<file path="src/rtl/led_sweep_ctrl_pkg.sv">
// rtl/led_sweep_ctrl_pkg.sv - shared types and sizes for the LED sweep sequencer
package led_pkg;

    localparam int VEC_W   = 3;
    localparam int NUM_VEC = 8;
    localparam int TT_W    = 8;
    localparam int CNT_W   = 8;

    typedef enum logic [1:0] {
        ST_IDLE  = 2'd0,
        ST_APPLY = 2'd1,
        ST_DONE  = 2'd2
    } state_t;

endpackage

</file>
<file path="src/rtl/led_sweep_ctrl_if.sv">
// rtl/led_sweep_ctrl_if.sv - control/status and LED-drive signals of the sweep sequencer
interface led_sweep_ctrl_if;

    logic       start_i;
    logic       abort_i;
    logic [7:0] expected_i;
    logic       S_o;
    logic       P_o;
    logic       V_o;
    logic       L_i;
    logic       busy_o;
    logic       done_o;
    logic [7:0] truth_o;
    logic       mismatch_o;

    // Sequencer side
    modport slave (
        input  start_i, abort_i, expected_i, L_i,
        output S_o, P_o, V_o, busy_o, done_o, truth_o, mismatch_o
    );

    // Host / LED-logic side
    modport master (
        output start_i, abort_i, expected_i, L_i,
        input  S_o, P_o, V_o, busy_o, done_o, truth_o, mismatch_o
    );

endinterface

</file>
<file path="src/rtl/led_dwell_timer.sv">
// rtl/led_dwell_timer.sv - per-vector dwell counter with terminal count at DWELL-1
module led_dwell_timer
    import led_pkg::*;
#(
    parameter int DWELL = 4
) (
    input  logic clk,
    input  logic rst_n,
    input  logic load_i,
    input  logic en_i,
    output logic tc_o
);

    localparam logic [CNT_W-1:0] TC_VAL = CNT_W'(DWELL - 1);

    logic [CNT_W-1:0] cnt_q;
    logic [CNT_W-1:0] cnt_d;

    // Load clears the count; enable advances it by one.
    always_comb begin
        cnt_d = cnt_q;
        if (load_i) begin
            cnt_d = '0;
        end else if (en_i) begin
            cnt_d = cnt_q + CNT_W'(1);
        end
    end

    // Count register with synchronous active-low reset.
    always_ff @(posedge clk) begin
        if (!rst_n) begin
            cnt_q <= '0;
        end else begin
            cnt_q <= cnt_d;
        end
    end

    assign tc_o = (cnt_q == TC_VAL);

endmodule

</file>
<file path="src/rtl/led_sweep_ctrl.sv">
// rtl/led_sweep_ctrl.sv - sweeps all S/P/V vectors through the LED logic and checks its truth table
module led_sweep_ctrl
    import led_pkg::*;
#(
    parameter int DWELL = 4
) (
    input  logic                    clk,
    input  logic                    rst_n,
    led_sweep_ctrl_if.slave         bus
);

    localparam logic [VEC_W-1:0] LAST_IDX = VEC_W'(NUM_VEC - 1);

    state_t            state_q, state_d;
    logic [VEC_W-1:0]  idx_q, idx_d;
    logic [VEC_W-1:0]  vec_q, vec_d;
    logic [TT_W-1:0]   truth_q, truth_d;
    logic [TT_W-1:0]   exp_q, exp_d;
    logic              mis_q, mis_d;
    logic              done_q, done_d;

    logic              tmr_load;
    logic              tmr_en;
    logic              tmr_tc;

    led_dwell_timer #(
        .DWELL (DWELL)
    ) u_timer (
        .clk    (clk),
        .rst_n  (rst_n),
        .load_i (tmr_load),
        .en_i   (tmr_en),
        .tc_o   (tmr_tc)
    );

    // State and datapath registers; reset returns everything to idle/zero.
    always_ff @(posedge clk) begin
        if (!rst_n) begin
            state_q <= ST_IDLE;
            idx_q   <= '0;
            vec_q   <= '0;
            truth_q <= '0;
            exp_q   <= '0;
            mis_q   <= 1'b0;
            done_q  <= 1'b0;
        end else begin
            state_q <= state_d;
            idx_q   <= idx_d;
            vec_q   <= vec_d;
            truth_q <= truth_d;
            exp_q   <= exp_d;
            mis_q   <= mis_d;
            done_q  <= done_d;
        end
    end

    // Next state: abort has priority over the final sample of the sweep.
    always_comb begin
        state_d = state_q;
        case (state_q)
            ST_IDLE:  if (bus.start_i) state_d = ST_APPLY;
            ST_APPLY: begin
                if (bus.abort_i) begin
                    state_d = ST_IDLE;
                end else if (tmr_tc && (idx_q == LAST_IDX)) begin
                    state_d = ST_DONE;
                end
            end
            ST_DONE:  state_d = ST_IDLE;
            default:  state_d = ST_IDLE;
        endcase
    end

    // Datapath: vector drive, truth-table capture, compare and timer control.
    always_comb begin
        idx_d    = idx_q;
        vec_d    = vec_q;
        truth_d  = truth_q;
        exp_d    = exp_q;
        mis_d    = mis_q;
        done_d   = (state_q == ST_DONE);
        tmr_load = 1'b0;
        tmr_en   = 1'b0;
        case (state_q)
            ST_IDLE: begin
                vec_d = '0;
                if (bus.start_i) begin
                    idx_d    = '0;
                    truth_d  = '0;
                    mis_d    = 1'b0;
                    exp_d    = bus.expected_i;
                    tmr_load = 1'b1;
                end
            end
            ST_APPLY: begin
                if (bus.abort_i) begin
                    vec_d    = '0;
                    tmr_load = 1'b1;
                end else if (tmr_tc) begin
                    truth_d[idx_q] = bus.L_i;
                    tmr_load       = 1'b1;
                    if (idx_q == LAST_IDX) begin
                        vec_d = '0;
                        mis_d = ({bus.L_i, truth_q[TT_W-2:0]} != exp_q);
                    end else begin
                        idx_d = idx_q + VEC_W'(1);
                        vec_d = idx_q + VEC_W'(1);
                    end
                end else begin
                    tmr_en = 1'b1;
                end
            end
            default: begin
                vec_d = '0;
            end
        endcase
    end

    assign bus.S_o        = vec_q[2];
    assign bus.P_o        = vec_q[1];
    assign bus.V_o        = vec_q[0];
    assign bus.busy_o     = (state_q == ST_APPLY);
    assign bus.done_o     = done_q;
    assign bus.truth_o    = truth_q;
    assign bus.mismatch_o = mis_q;

endmodule

</file>
<file path="src/flat_wrapper.sv">
// flat-port wrapper written by rule: the top's interface ports become plain ports
module led_sweep_ctrl_flat import led_pkg::*;
#(
    parameter int DWELL = 4
)
  (clk, rst_n, bus_start_i, bus_abort_i, bus_expected_i, bus_L_i, bus_S_o, bus_P_o, bus_V_o, bus_busy_o, bus_done_o, bus_truth_o, bus_mismatch_o);
  led_sweep_ctrl_if bus_i ();
  input  logic clk;
  input  logic rst_n;
  input wire logic [$bits(bus_i.start_i)-1:0] bus_start_i;
  input wire logic [$bits(bus_i.abort_i)-1:0] bus_abort_i;
  input wire logic [$bits(bus_i.expected_i)-1:0] bus_expected_i;
  input wire logic [$bits(bus_i.L_i)-1:0] bus_L_i;
  output wire logic [$bits(bus_i.S_o)-1:0] bus_S_o;
  output wire logic [$bits(bus_i.P_o)-1:0] bus_P_o;
  output wire logic [$bits(bus_i.V_o)-1:0] bus_V_o;
  output wire logic [$bits(bus_i.busy_o)-1:0] bus_busy_o;
  output wire logic [$bits(bus_i.done_o)-1:0] bus_done_o;
  output wire logic [$bits(bus_i.truth_o)-1:0] bus_truth_o;
  output wire logic [$bits(bus_i.mismatch_o)-1:0] bus_mismatch_o;
  assign bus_i.start_i = bus_start_i;
  assign bus_i.abort_i = bus_abort_i;
  assign bus_i.expected_i = bus_expected_i;
  assign bus_i.L_i = bus_L_i;
  assign bus_S_o = bus_i.S_o;
  assign bus_P_o = bus_i.P_o;
  assign bus_V_o = bus_i.V_o;
  assign bus_busy_o = bus_i.busy_o;
  assign bus_done_o = bus_i.done_o;
  assign bus_truth_o = bus_i.truth_o;
  assign bus_mismatch_o = bus_i.mismatch_o;
  led_sweep_ctrl #(.DWELL(DWELL)) u_core (.clk(clk), .rst_n(rst_n), .bus(bus_i));
endmodule
</file>
<file path="config.mk">
export PLATFORM = ihp-sg13g2
export DESIGN_NAME = led_sweep_ctrl_flat
export DESIGN_NICKNAME = d
export VERILOG_FILES = /design/src/rtl/led_sweep_ctrl_pkg.sv /design/src/rtl/led_sweep_ctrl_if.sv /design/src/rtl/led_dwell_timer.sv /design/src/rtl/led_sweep_ctrl.sv /design/src/flat_wrapper.sv
export SDC_FILE = /design/constraint.sdc
export NUM_CORES = 1
export LEC_CHECK = 0
export BUFFER_PORTS_ARGS = -buffer_cell sg13g2_buf_4
export CORE_MARGIN = 18
export CORE_UTILIZATION = 56
export CTS_CLUSTER_SIZE = 8
export DETAILED_ROUTE_END_ITERATION = 16
export PLACE_DENSITY = 0.8
export SKIP_CTS_REPAIR_TIMING = 1
export SYNTH_ARGS = -nofsm -noshare
export SYNTH_HDL_FRONTEND = slang
export SYNTH_SLANG_ARGS = --single-unit
</file>
<file path="constraint.sdc">
create_clock -name clk -period 1.3 [get_ports clk]
set_clock_uncertainty 0.05 [all_clocks]
set_input_delay 0 -clock clk [delete_from_list [all_inputs] [get_ports clk]]
set_output_delay 0 -clock clk [all_outputs]
set_load 0.01 [all_outputs]
</file>
### Word-level counts from Yosys, hierarchy flattened

Index checks and enable logic that the tools add are counted.

| word-level totals | value |
|---|---|
| bits in registers | 34 |
| output and inout port bits | 14 |
| word-level logic and storage cells | 65 |

| cells by class | value |
|---|---|
| add/sub/neg operators | 2 |
| $lt $le $gt $ge | 2 |
| equality and inequality tests | 11 |
| muxes and demuxes | 29 |
| bitwise logic cells | 2 |
| reductions and logical operators | 11 |

Operator list:

| operator | number |
|---|---|
| 8-bit two-way mux | 3 |
| 8-bit one-hot mux with 2 select lines | 1 |
| 3-bit two-way mux | 5 |
| 1-bit two-way mux | 11 |
| 5-bit AND reduction | 2 |
| 8-bit by 1-bit adder with 8-bit output, second input constant | 1 |
| 8-bit bitwise mux | 1 |
| 8-bit by 2-bit == test with 1-bit output, second input constant | 1 |
| 8-bit inequality test | 1 |
| 2-bit two-way mux | 3 |
| 2-bit inequality test, second input constant | 3 |
| 3-bit one-hot mux with 2 select lines | 1 |
| 3-bit by 4-bit less-than comparator with 1-bit output, second input constant | 1 |
| 2-bit by 1-bit inequality test with 1-bit output, second input constant | 2 |
| 1-bit one-hot mux with 2 select lines | 2 |
| 2-bit one-hot mux with 2 select lines | 1 |
| 2-bit AND reduction | 2 |
| 4-bit AND reduction | 1 |
| 3-bit by 1-bit adder with 3-bit output, second input constant | 1 |
| 1-bit demux with 3-bit select | 1 |
| 3-bit == test, second input constant | 1 |
| 3-bit by 1-bit >= comparator with 1-bit output, second input constant | 1 |
| 3-bit by 2-bit inequality test with 1-bit output, second input constant | 1 |
| 3-bit OR reduction | 1 |
| 7 further kinds | 9 |

### Logic depth before layout (Yosys ltp)

Gate-level depths: netlist of run 1.

| depth | value |
|---|---|
| depth in word-level cells | 8 |
| mapped depth | 6 |

### Modules after synthesis

From an unflattened synthesis of run 1, not the netlist that was laid out.

| second synthesis, totals | value |
|---|---|
| cell total of the unflattened synthesis | 197 |
| area, all modules | 3365.7 µm² |

By module, submodules not included:

| module | instances | cells an instance | area each (µm²) |
|---|---|---|---|
| led_sweep_ctrl | 1 | 154 | 2600.0 |
| led_dwell_timer | 1 | 43 | 765.7 |

### Least setup slack after synthesis of run 1

Ideal clock, no wire load.

| timing | value |
|---|---|
| path type | flip-flop to flip-flop |
| start | reg u_core.u_timer.cnt_q[0] |
| end | reg u_core.truth_q[0] (netlist: u_core.bus.truth_o[0]) |
| library setup time | 0.134 ns |
| arrival time | 0.996 ns |
| data required time | 1.116 ns |
| slack | 0.120 ns |
| cell stages (with the launch flop) | 7 |
| path buffers | 1 |
| cells stage by stage | dfrbpq_1 > nand2_1 > nor4_2 > and2_1 > buf_8 > nand4_1 > o21ai_1 |

| on the way | value |
|---|---|
| word-level cells in the longest chain between the ends | 3 |

Ends and longest elaborated chain:

| what | RTL line | RTL |
|---|---|---|
| from (decl) | led_dwell_timer.sv:16 | `logic [CNT_W-1:0] cnt_q;` |
| from (signal assigned) | led_dwell_timer.sv:34 | `cnt_q <= cnt_d;` |
| 8-bit by 2-bit == test with 1-bit output | led_dwell_timer.sv:38 | `assign tc_o = (cnt_q == TC_VAL);` |
| 2-bit by 1-bit inequality test with 1-bit output (no source line) | -- |  |
| 4-bit AND reduction (no source line) | -- |  |
| to (signal assigned) | led_sweep_ctrl.sv:50 | `truth_q <= truth_d;` |
| to (decl) | led_sweep_ctrl.sv:17 | `logic [TT_W-1:0] truth_q, truth_d;` |

No other way between the ends.
A chain may end at the register's enable or synchronous reset.

### Worst setup path in the final report of run 1

| timing | value |
|---|---|
| start | reg u_core.state_q[1] |
| end | reg u_core.truth_q[0] (netlist: u_core.bus.truth_o[0]) |

| on the way | value |
|---|---|
| word-level cells in the longest chain between the ends | 3 |
| elaborated cells on any way between the ends | 8 |

Ends and longest elaborated chain:

| what | RTL line | RTL |
|---|---|---|
| from (decl) | led_sweep_ctrl.sv:14 | `state_t state_q, state_d;` |
| from (signal assigned) | led_sweep_ctrl.sv:47 | `state_q <= state_d;` |
| 2-bit by 1-bit == test with 1-bit output / 2-bit zero test (equally long branches) | led_sweep_ctrl.sv:84 | `case (state_q)` |
| 2-bit by 1-bit inequality test with 1-bit output (no source line), or another cell as far along | -- |  |
| 4-bit AND reduction (no source line) | -- |  |

Several ways; a longest one is shown, not always the timed one.

==> results of run 1 <==
stage by stage:
step	area [µm²]	cells
after global placement	3790	243
after detailed placement	3790	243
after floorplan	3390	211
final	4160	272
after CTS	3960	258
after global routing	4160	272
worst paths after layout:
check                                                           to  depth (start not counted)                      startpoint
worst min register to register        u_core.bus.done_o$_SDFF_PN0_                          1  u_core.state_q[0]$_SDFFE_PN0P_
worst max register to register  u_core.bus.truth_o[0]$_SDFFE_PN0P_                          6  u_core.state_q[1]$_SDFFE_PN0P_
worst max-delay path            u_core.bus.truth_o[0]$_SDFFE_PN0P_                          6  u_core.state_q[1]$_SDFFE_PN0P_
worst min-delay path                  u_core.exp_q[2]$_SDFFE_PN0P_                          3               bus_expected_i[2]
critical path, cell delays in order, from the launching register on:
cell      delay [ns]
dfrbpq_1        0.19
nand2b_2        0.13
nor4_2          0.22
and2_2          0.17
nand4_1         0.13
buf_2           0.12
o21ai_1         0.08
cells in the final DEF, fill, tap and decap left out:
cell | netlist | layout
buf_4 | 0 | 37
dfrbpq_1 | 34 | 34
tiehi | 1 | 34
o21ai_1 | 18 | 18
nor2_1 | 16 | 15
a21oi_1 | 15 | 15
buf_1 | 5 | 13
nand2_1 | 12 | 12
and2_1 | 12 | 11
xor2_1 | 11 | 11
inv_1 | 4 | 10
mux2_1 | 9 | 9
dlygate4sd3_1 | 0 | 9
nand4_1 | 7 | 7
nand2b_1 | 6 | 6
nor4_1 | 4 | 4
nor3_1 | 3 | 3
xnor2_1 | 3 | 3
a21o_1 | 2 | 2
or2_1 | 2 | 2
nor4_2 | 2 | 2
nand3b_1 | 2 | 2
nand3_1 | 2 | 2
nor2b_1 | 2 | 2
buf_2 | 0 | 2
nand2b_2 | 1 | 1
or3_1 | 1 | 1
and3_1 | 1 | 1
nor2_2 | 0 | 1
and2_2 | 0 | 1
and4_1 | 1 | 1
a22oi_1 | 1 | 1
power by group:
group          internal (µW)  total [µW]  switching (µW)
combinational           70.4         131            60.7
clock                    267         513             246
sequential              1430        1440            8.32
total                   1770        2090             315
registers in the layout, summed over array words and instances (netlist names):
name                   flops
u_core.bus.truth_o         8
u_core.exp_q               8
u_core.u_timer.cnt_q       8
u_core.idx_q               3
u_core.vec_q               3
u_core.state_q             2
u_core.bus.done_o          1
u_core.bus.mismatch_o      1
routing by layer:
layer / wire, µm / up-vias / global-route usage, %
Metal1: - / 794 / -
Metal4: 183 / 0 / 0
Metal2: 2970 / 623 / 17.7
Metal3: 2250 / 29 / 9.07
Metal5: 0 / - / 0
cell type report:
type	instances	area [µm²]
Clock buffer	9	131
Clock inverter	6	32.7
Fill cell	228	1180
Inverter	4	21.8
Multi-Input combinational cell	133	1400
Sequential cell	34	1670
Tie cell	34	247
Timing Repair Buffer	52	666
logic make-up (layout without fill, tap and decap cells):
kind of cell           after synthesis  count (layout)  share of synthesized area (%)
AND/OR/NAND/NOR                     74              74                           22.0
buffers and inverters               10              71                           2.59
XOR/XNOR                            14              14                           6.46
other                                1              34                          0.231
AO/OA/AOI/OAI                       36              36                           10.7
multiplexers                         9               9                           5.19
flip-flops                          34              34                           52.9
==> impl_metrics.env, run 1 <==
export IMPL_synthToLayoutAreaGrowth_pct=32.2
export IMPL_io_pins=27
export IMPL_fp_dieH_um=111
export IMPL_cts_clk_slew_worst_paths_ns=0.04
export IMPL_setup_slack_ns=0.0833
export IMPL_avgSynthCellArea_um2=17.7
export IMPL_place_ws_ns=0.0434
export IMPL_insertion_delay_ns=0.22
export IMPL_crit_arrival_ns=1.26
export IMPL_peakVddDrop_v=0.00296
export IMPL_seq_area_frac_synth_pct=52.9
export IMPL_synth_area_leaders="dfrbpq_1 (53%), mux2_1 (5.2%), o21ai_1 (5.2%)"
export IMPL_routed_wl_mm=5.41
export IMPL_clkSinkCount=34
export IMPL_synth_top_area_share_pct=52.9
export IMPL_clock_path_buffers=2
export IMPL_drive_gt1_share_pct=16.2
export IMPL_hpwl_mm=4.24
export IMPL_grt_antenna_before_repair=0
export IMPL_first_iter_violations=98
export IMPL_slew_viol_final=0
export IMPL_netlist_cell_type_count=28
export IMPL_drv_fanout=0
export IMPL_vias=1446
export IMPL_dieArea_um2=12300
export IMPL_grt_total_usage_pct=6.41
export IMPL_cts_tree="built"
export IMPL_fin_setup_tns_ns=0
export IMPL_period_needed_ns=1.22
export IMPL_setup_viol=0
export IMPL_grt_max_degree=9
export IMPL_hold_class="in2reg"
export IMPL_outcome="finished, final reports clean"
export IMPL_path_class="reg2reg"
export IMPL_fin_crit_sh_pct=93.6
export IMPL_power_density_nw_per_um2=501
export IMPL_slew_headroom_pct=88.7
export IMPL_grt_pass1_vias=1445
export IMPL_hold_ws_ns=0.00657
export IMPL_ys_flop_type="dfrbpq_1"
export IMPL_hold_viol_final=0
export IMPL_rrSetupSlack_ns=0.08
export IMPL_crit_required_ns=1.34
export IMPL_synth_common_cells="dfrbpq_1 (34), o21ai_1 (18), nor2_1 (16), a21oi_1 (15)"
export IMPL_synthesis_area_um2=3150
export IMPL_cp_max_fo=4
export IMPL_fmax_ghz=0.822
export IMPL_io_buffers=26
export IMPL_start_kind="register"
export IMPL_rsz0062_at_grt="yes"
export IMPL_die_w_um=111
export IMPL_nets=281
export IMPL_gp_congestion=0.462
export IMPL_root_buffer="buf_4"
export IMPL_htreeDepth=3
export IMPL_p_leak_uw=0.102
export IMPL_wl_per_cell_um=19.9
export IMPL_via_per_inst=5.32
export IMPL_synth_seq_cells=34
export IMPL_cap_violations=0
export IMPL_ant_nets=0
export IMPL_synth_warnings=1
export IMPL_start_util_pct=58.9
export IMPL_grt_pass1_wl_mm=8.63
export IMPL_cts_buffers=9
export IMPL_post_route_util_pct=77.9
export IMPL_worstMarginPinSlew_ns=0.282
export IMPL_synth_area_leader_cell="dfrbpq_1"
export IMPL_fp_row_count=19
export IMPL_diodes=0
export IMPL_synthCells=178
export IMPL_report_power_total_uw=2090
export IMPL_grt_ovfl_total=0
export IMPL_first_pass_iters=4
export IMPL_drt_drc_violations_left=0
export IMPL_critPathCaptureType="register"
export IMPL_tap_cell_count=0
export IMPL_coreArea_um2=5340
export IMPL_synth_most_common_cell="dfrbpq_1"
No activity file was read; power rests on OpenSTA's default activity.
==> run 2, diff against run 1 <==
--- a/config.mk
+++ b/config.mk
@@ -6,11 +6,13 @@
 export NUM_CORES = 1
 export LEC_CHECK = 0
 export BUFFER_PORTS_ARGS = -buffer_cell sg13g2_buf_4
+export CELL_PAD_IN_SITES_DETAIL_PLACEMENT = 0
+export CELL_PAD_IN_SITES_GLOBAL_PLACEMENT = 1
 export CORE_MARGIN = 18
-export CORE_UTILIZATION = 56
+export CORE_UTILIZATION = 46
 export CTS_CLUSTER_SIZE = 8
 export DETAILED_ROUTE_END_ITERATION = 16
-export PLACE_DENSITY = 0.8
+export PLACE_DENSITY_LB_ADDON = 0.1
 export SKIP_CTS_REPAIR_TIMING = 1
 export SYNTH_ARGS = -nofsm -noshare
 export SYNTH_HDL_FRONTEND = slang
==> run 2 against run 1 <==
  * Combinational power about the same
  * Critical path type unchanged
  * Register-to-register slack improved by 0.02 ns
  * Cell count increased by 0.37%
  * Highest routed layer unchanged
  * Total power barely moved
  * Critical endpoint is now u_core.bus.truth_o[7]$_SDFFE_PN0P_
==> impl_metrics.env, run 2 (synthesized netlist as in run 1, its figures left out) <==
export IMPL_layout_commonest_cell="buf_4"
export IMPL_hold_viol_final=0
export IMPL_slew_headroom_pct=90.2
export IMPL_rsz0062_at_grt="no"
export IMPL_synthToLayoutAreaGrowth_pct=32.4
export IMPL_setup_viol=0
export IMPL_crit_path_start="u_core.state_q[1]$_SDFFE_PN0P_"
export IMPL_grt_antenna_before_repair=0
export IMPL_min_from="bus_abort_i"
export IMPL_nets=282
export IMPL_start_kind="register"
export IMPL_fp_row_count=21
export IMPL_power_density_nw_per_um2=501
export IMPL_fillers=354
export IMPL_io_pins=27
export IMPL_hpwl_mm=4.35
export IMPL_clock_path_buffers=2
export IMPL_wl_per_cell_um=20.6
export IMPL_cts_clk_slew_worst_paths_ns=0.04
export IMPL_cp_max_fo=3
export IMPL_grt_max_degree=9
export IMPL_outcome="finished, final reports clean"
export IMPL_first_iter_violations=149
export IMPL_grt_total_usage_pct=5.84
export IMPL_start_util_pct=48.3
export IMPL_diodes=0
export IMPL_crit_end="u_core.bus.truth_o[7]$_SDFFE_PN0P_"
export IMPL_slew_viol_final=0
export IMPL_final_cell_mix="buf_4 (36), dfrbpq_1 (34), tiehi (34)"
export IMPL_drv_fanout=0
export IMPL_rr_startpoint="u_core.state_q[1]$_SDFFE_PN0P_"
export IMPL_drive_gt1_share_pct=15.0
export IMPL_critPathCaptureType="register"
export IMPL_htreeDepth=3
export IMPL_coreArea_um2=6520
export IMPL_first_pass_iters=4
export IMPL_cap_violations=0
export IMPL_p_leak_uw=0.167
export IMPL_drt_drc_violations_left=0
export IMPL_io_buffers=26
export IMPL_grt_ovfl_total=0
export IMPL_clkSinkCount=34
export IMPL_place_ws_ns=0.0789
export IMPL_worstMarginPinSlew_ns=0.246
export IMPL_insertion_delay_ns=0.22
export IMPL_root_buffer="buf_4"
export IMPL_fin_crit_sh_pct=91.8
export IMPL_gp_congestion=0.463
export IMPL_crit_arrival_ns=1.25
export IMPL_grt_pass1_wl_mm=8.99
export IMPL_vias=1484
export IMPL_setup_slack_ns=0.107
export IMPL_grt_pass1_vias=1494
export IMPL_fmax_ghz=0.838
export IMPL_fp_dieH_um=119
export IMPL_period_needed_ns=1.19
export IMPL_peakVddDrop_v=0.00455
export IMPL_tap_cell_count=0
export IMPL_routed_wl_mm=5.62
export IMPL_r2r_cells=5
export IMPL_timing_rr_end="u_core.bus.truth_o[7]$_SDFFE_PN0P_"
export IMPL_crit_required_ns=1.35
export IMPL_ant_nets=0
export IMPL_cts_buffers=9
export IMPL_dieArea_um2=14100
export IMPL_die_w_um=119
export IMPL_hold_class="in2reg"
export IMPL_cts_tree="built"
export IMPL_path_class="reg2reg"
export IMPL_fin_setup_tns_ns=0
export IMPL_via_per_inst=5.44
export IMPL_rrSetupSlack_ns=0.11
==> run 2: per-stage QoR <==
| step | util [%] | area (µm²) | hold WS [ns] | total power (µW) | std cells |
|---|---|---|---|---|---|
| 2_1_floorplan | - | 3390 | 0.0559 | 1530 | 211 |
| 3_3_place_gp | 58.6 | 3820 | 0.138 | 1570 | 247 |
| 3_5_place_dp | 58.6 | 3820 | 0.137 | 1570 | 247 |
| 4_1_cts | 61.2 | 3980 | -0.101 | 2100 | 262 |
| 5_1_grt | 64.0 | 4170 | 0.0241 | 2180 | 273 |
| 6_report | 64.0 | 4170 | 0.0330 | 2090 | 273 |
==> run 2: layout make-up <==
| cell class | instances | area (µm²) | share of cell area (%) |
|---|---|---|---|
| inverters | 4 | 21.8 | 0.522 |
| clock inverters | 6 | 32.7 | 0.783 |
| multi-input cells | 133 | 1400 | 33.6 |
| clock buffers | 9 | 131 | 3.13 |
| flip-flops and latches | 34 | 1670 | 39.9 |
| repair buffers | 53 | 673 | 16.1 |
| tie cells | 34 | 247 | 5.92 |
==> run 2: metal layers <==
metal	global-route usage [%]	vias up	wire length [µm]
Metal5	0	-	0
Metal4	0.101	0	367
Metal3	8.83	55	2310
Metal2	15.3	630	2950
Metal1	-	799	-
==> run 2: report_power, final <==
group,internal [µW],switching [µW],total [µW]
Sequential,1430,7.84,1440
Clock,267,247,514
Combinational,71.4,60.0,131
Total,1770,314,2090
==> run 2: worst max-delay path: stages (launching register included) <==
cell and delay [ns]:
dfrbpq_1 0.19, nand2b_2 0.14, nor4_2 0.16, nand4_1 0.27, mux2_1 0.19, and2_1 0.08
==> run 2: worst min path at each step <==
| stage | cells past startpoint | slack (ns) | end |
|---|---|---|---|
| floorplan | 2 | 0.06 | u_core.vec_q[1]$_SDFFE_PP0P_ |
| global placement | 2 | 0.14 | u_core.bus.truth_o[7]$_SDFFE_PN0P_ |
| detailed placement | 2 | 0.14 | u_core.exp_q[4]$_SDFFE_PN0P_ |
| CTS | 2 | -0.10 | u_core.exp_q[4]$_SDFFE_PN0P_ |
| global route | 5 | 0.02 | u_core.u_timer.cnt_q[2]$_SDFFE_PP0P_ |
| finish | 5 | 0.03 | u_core.u_timer.cnt_q[2]$_SDFFE_PP0P_ |
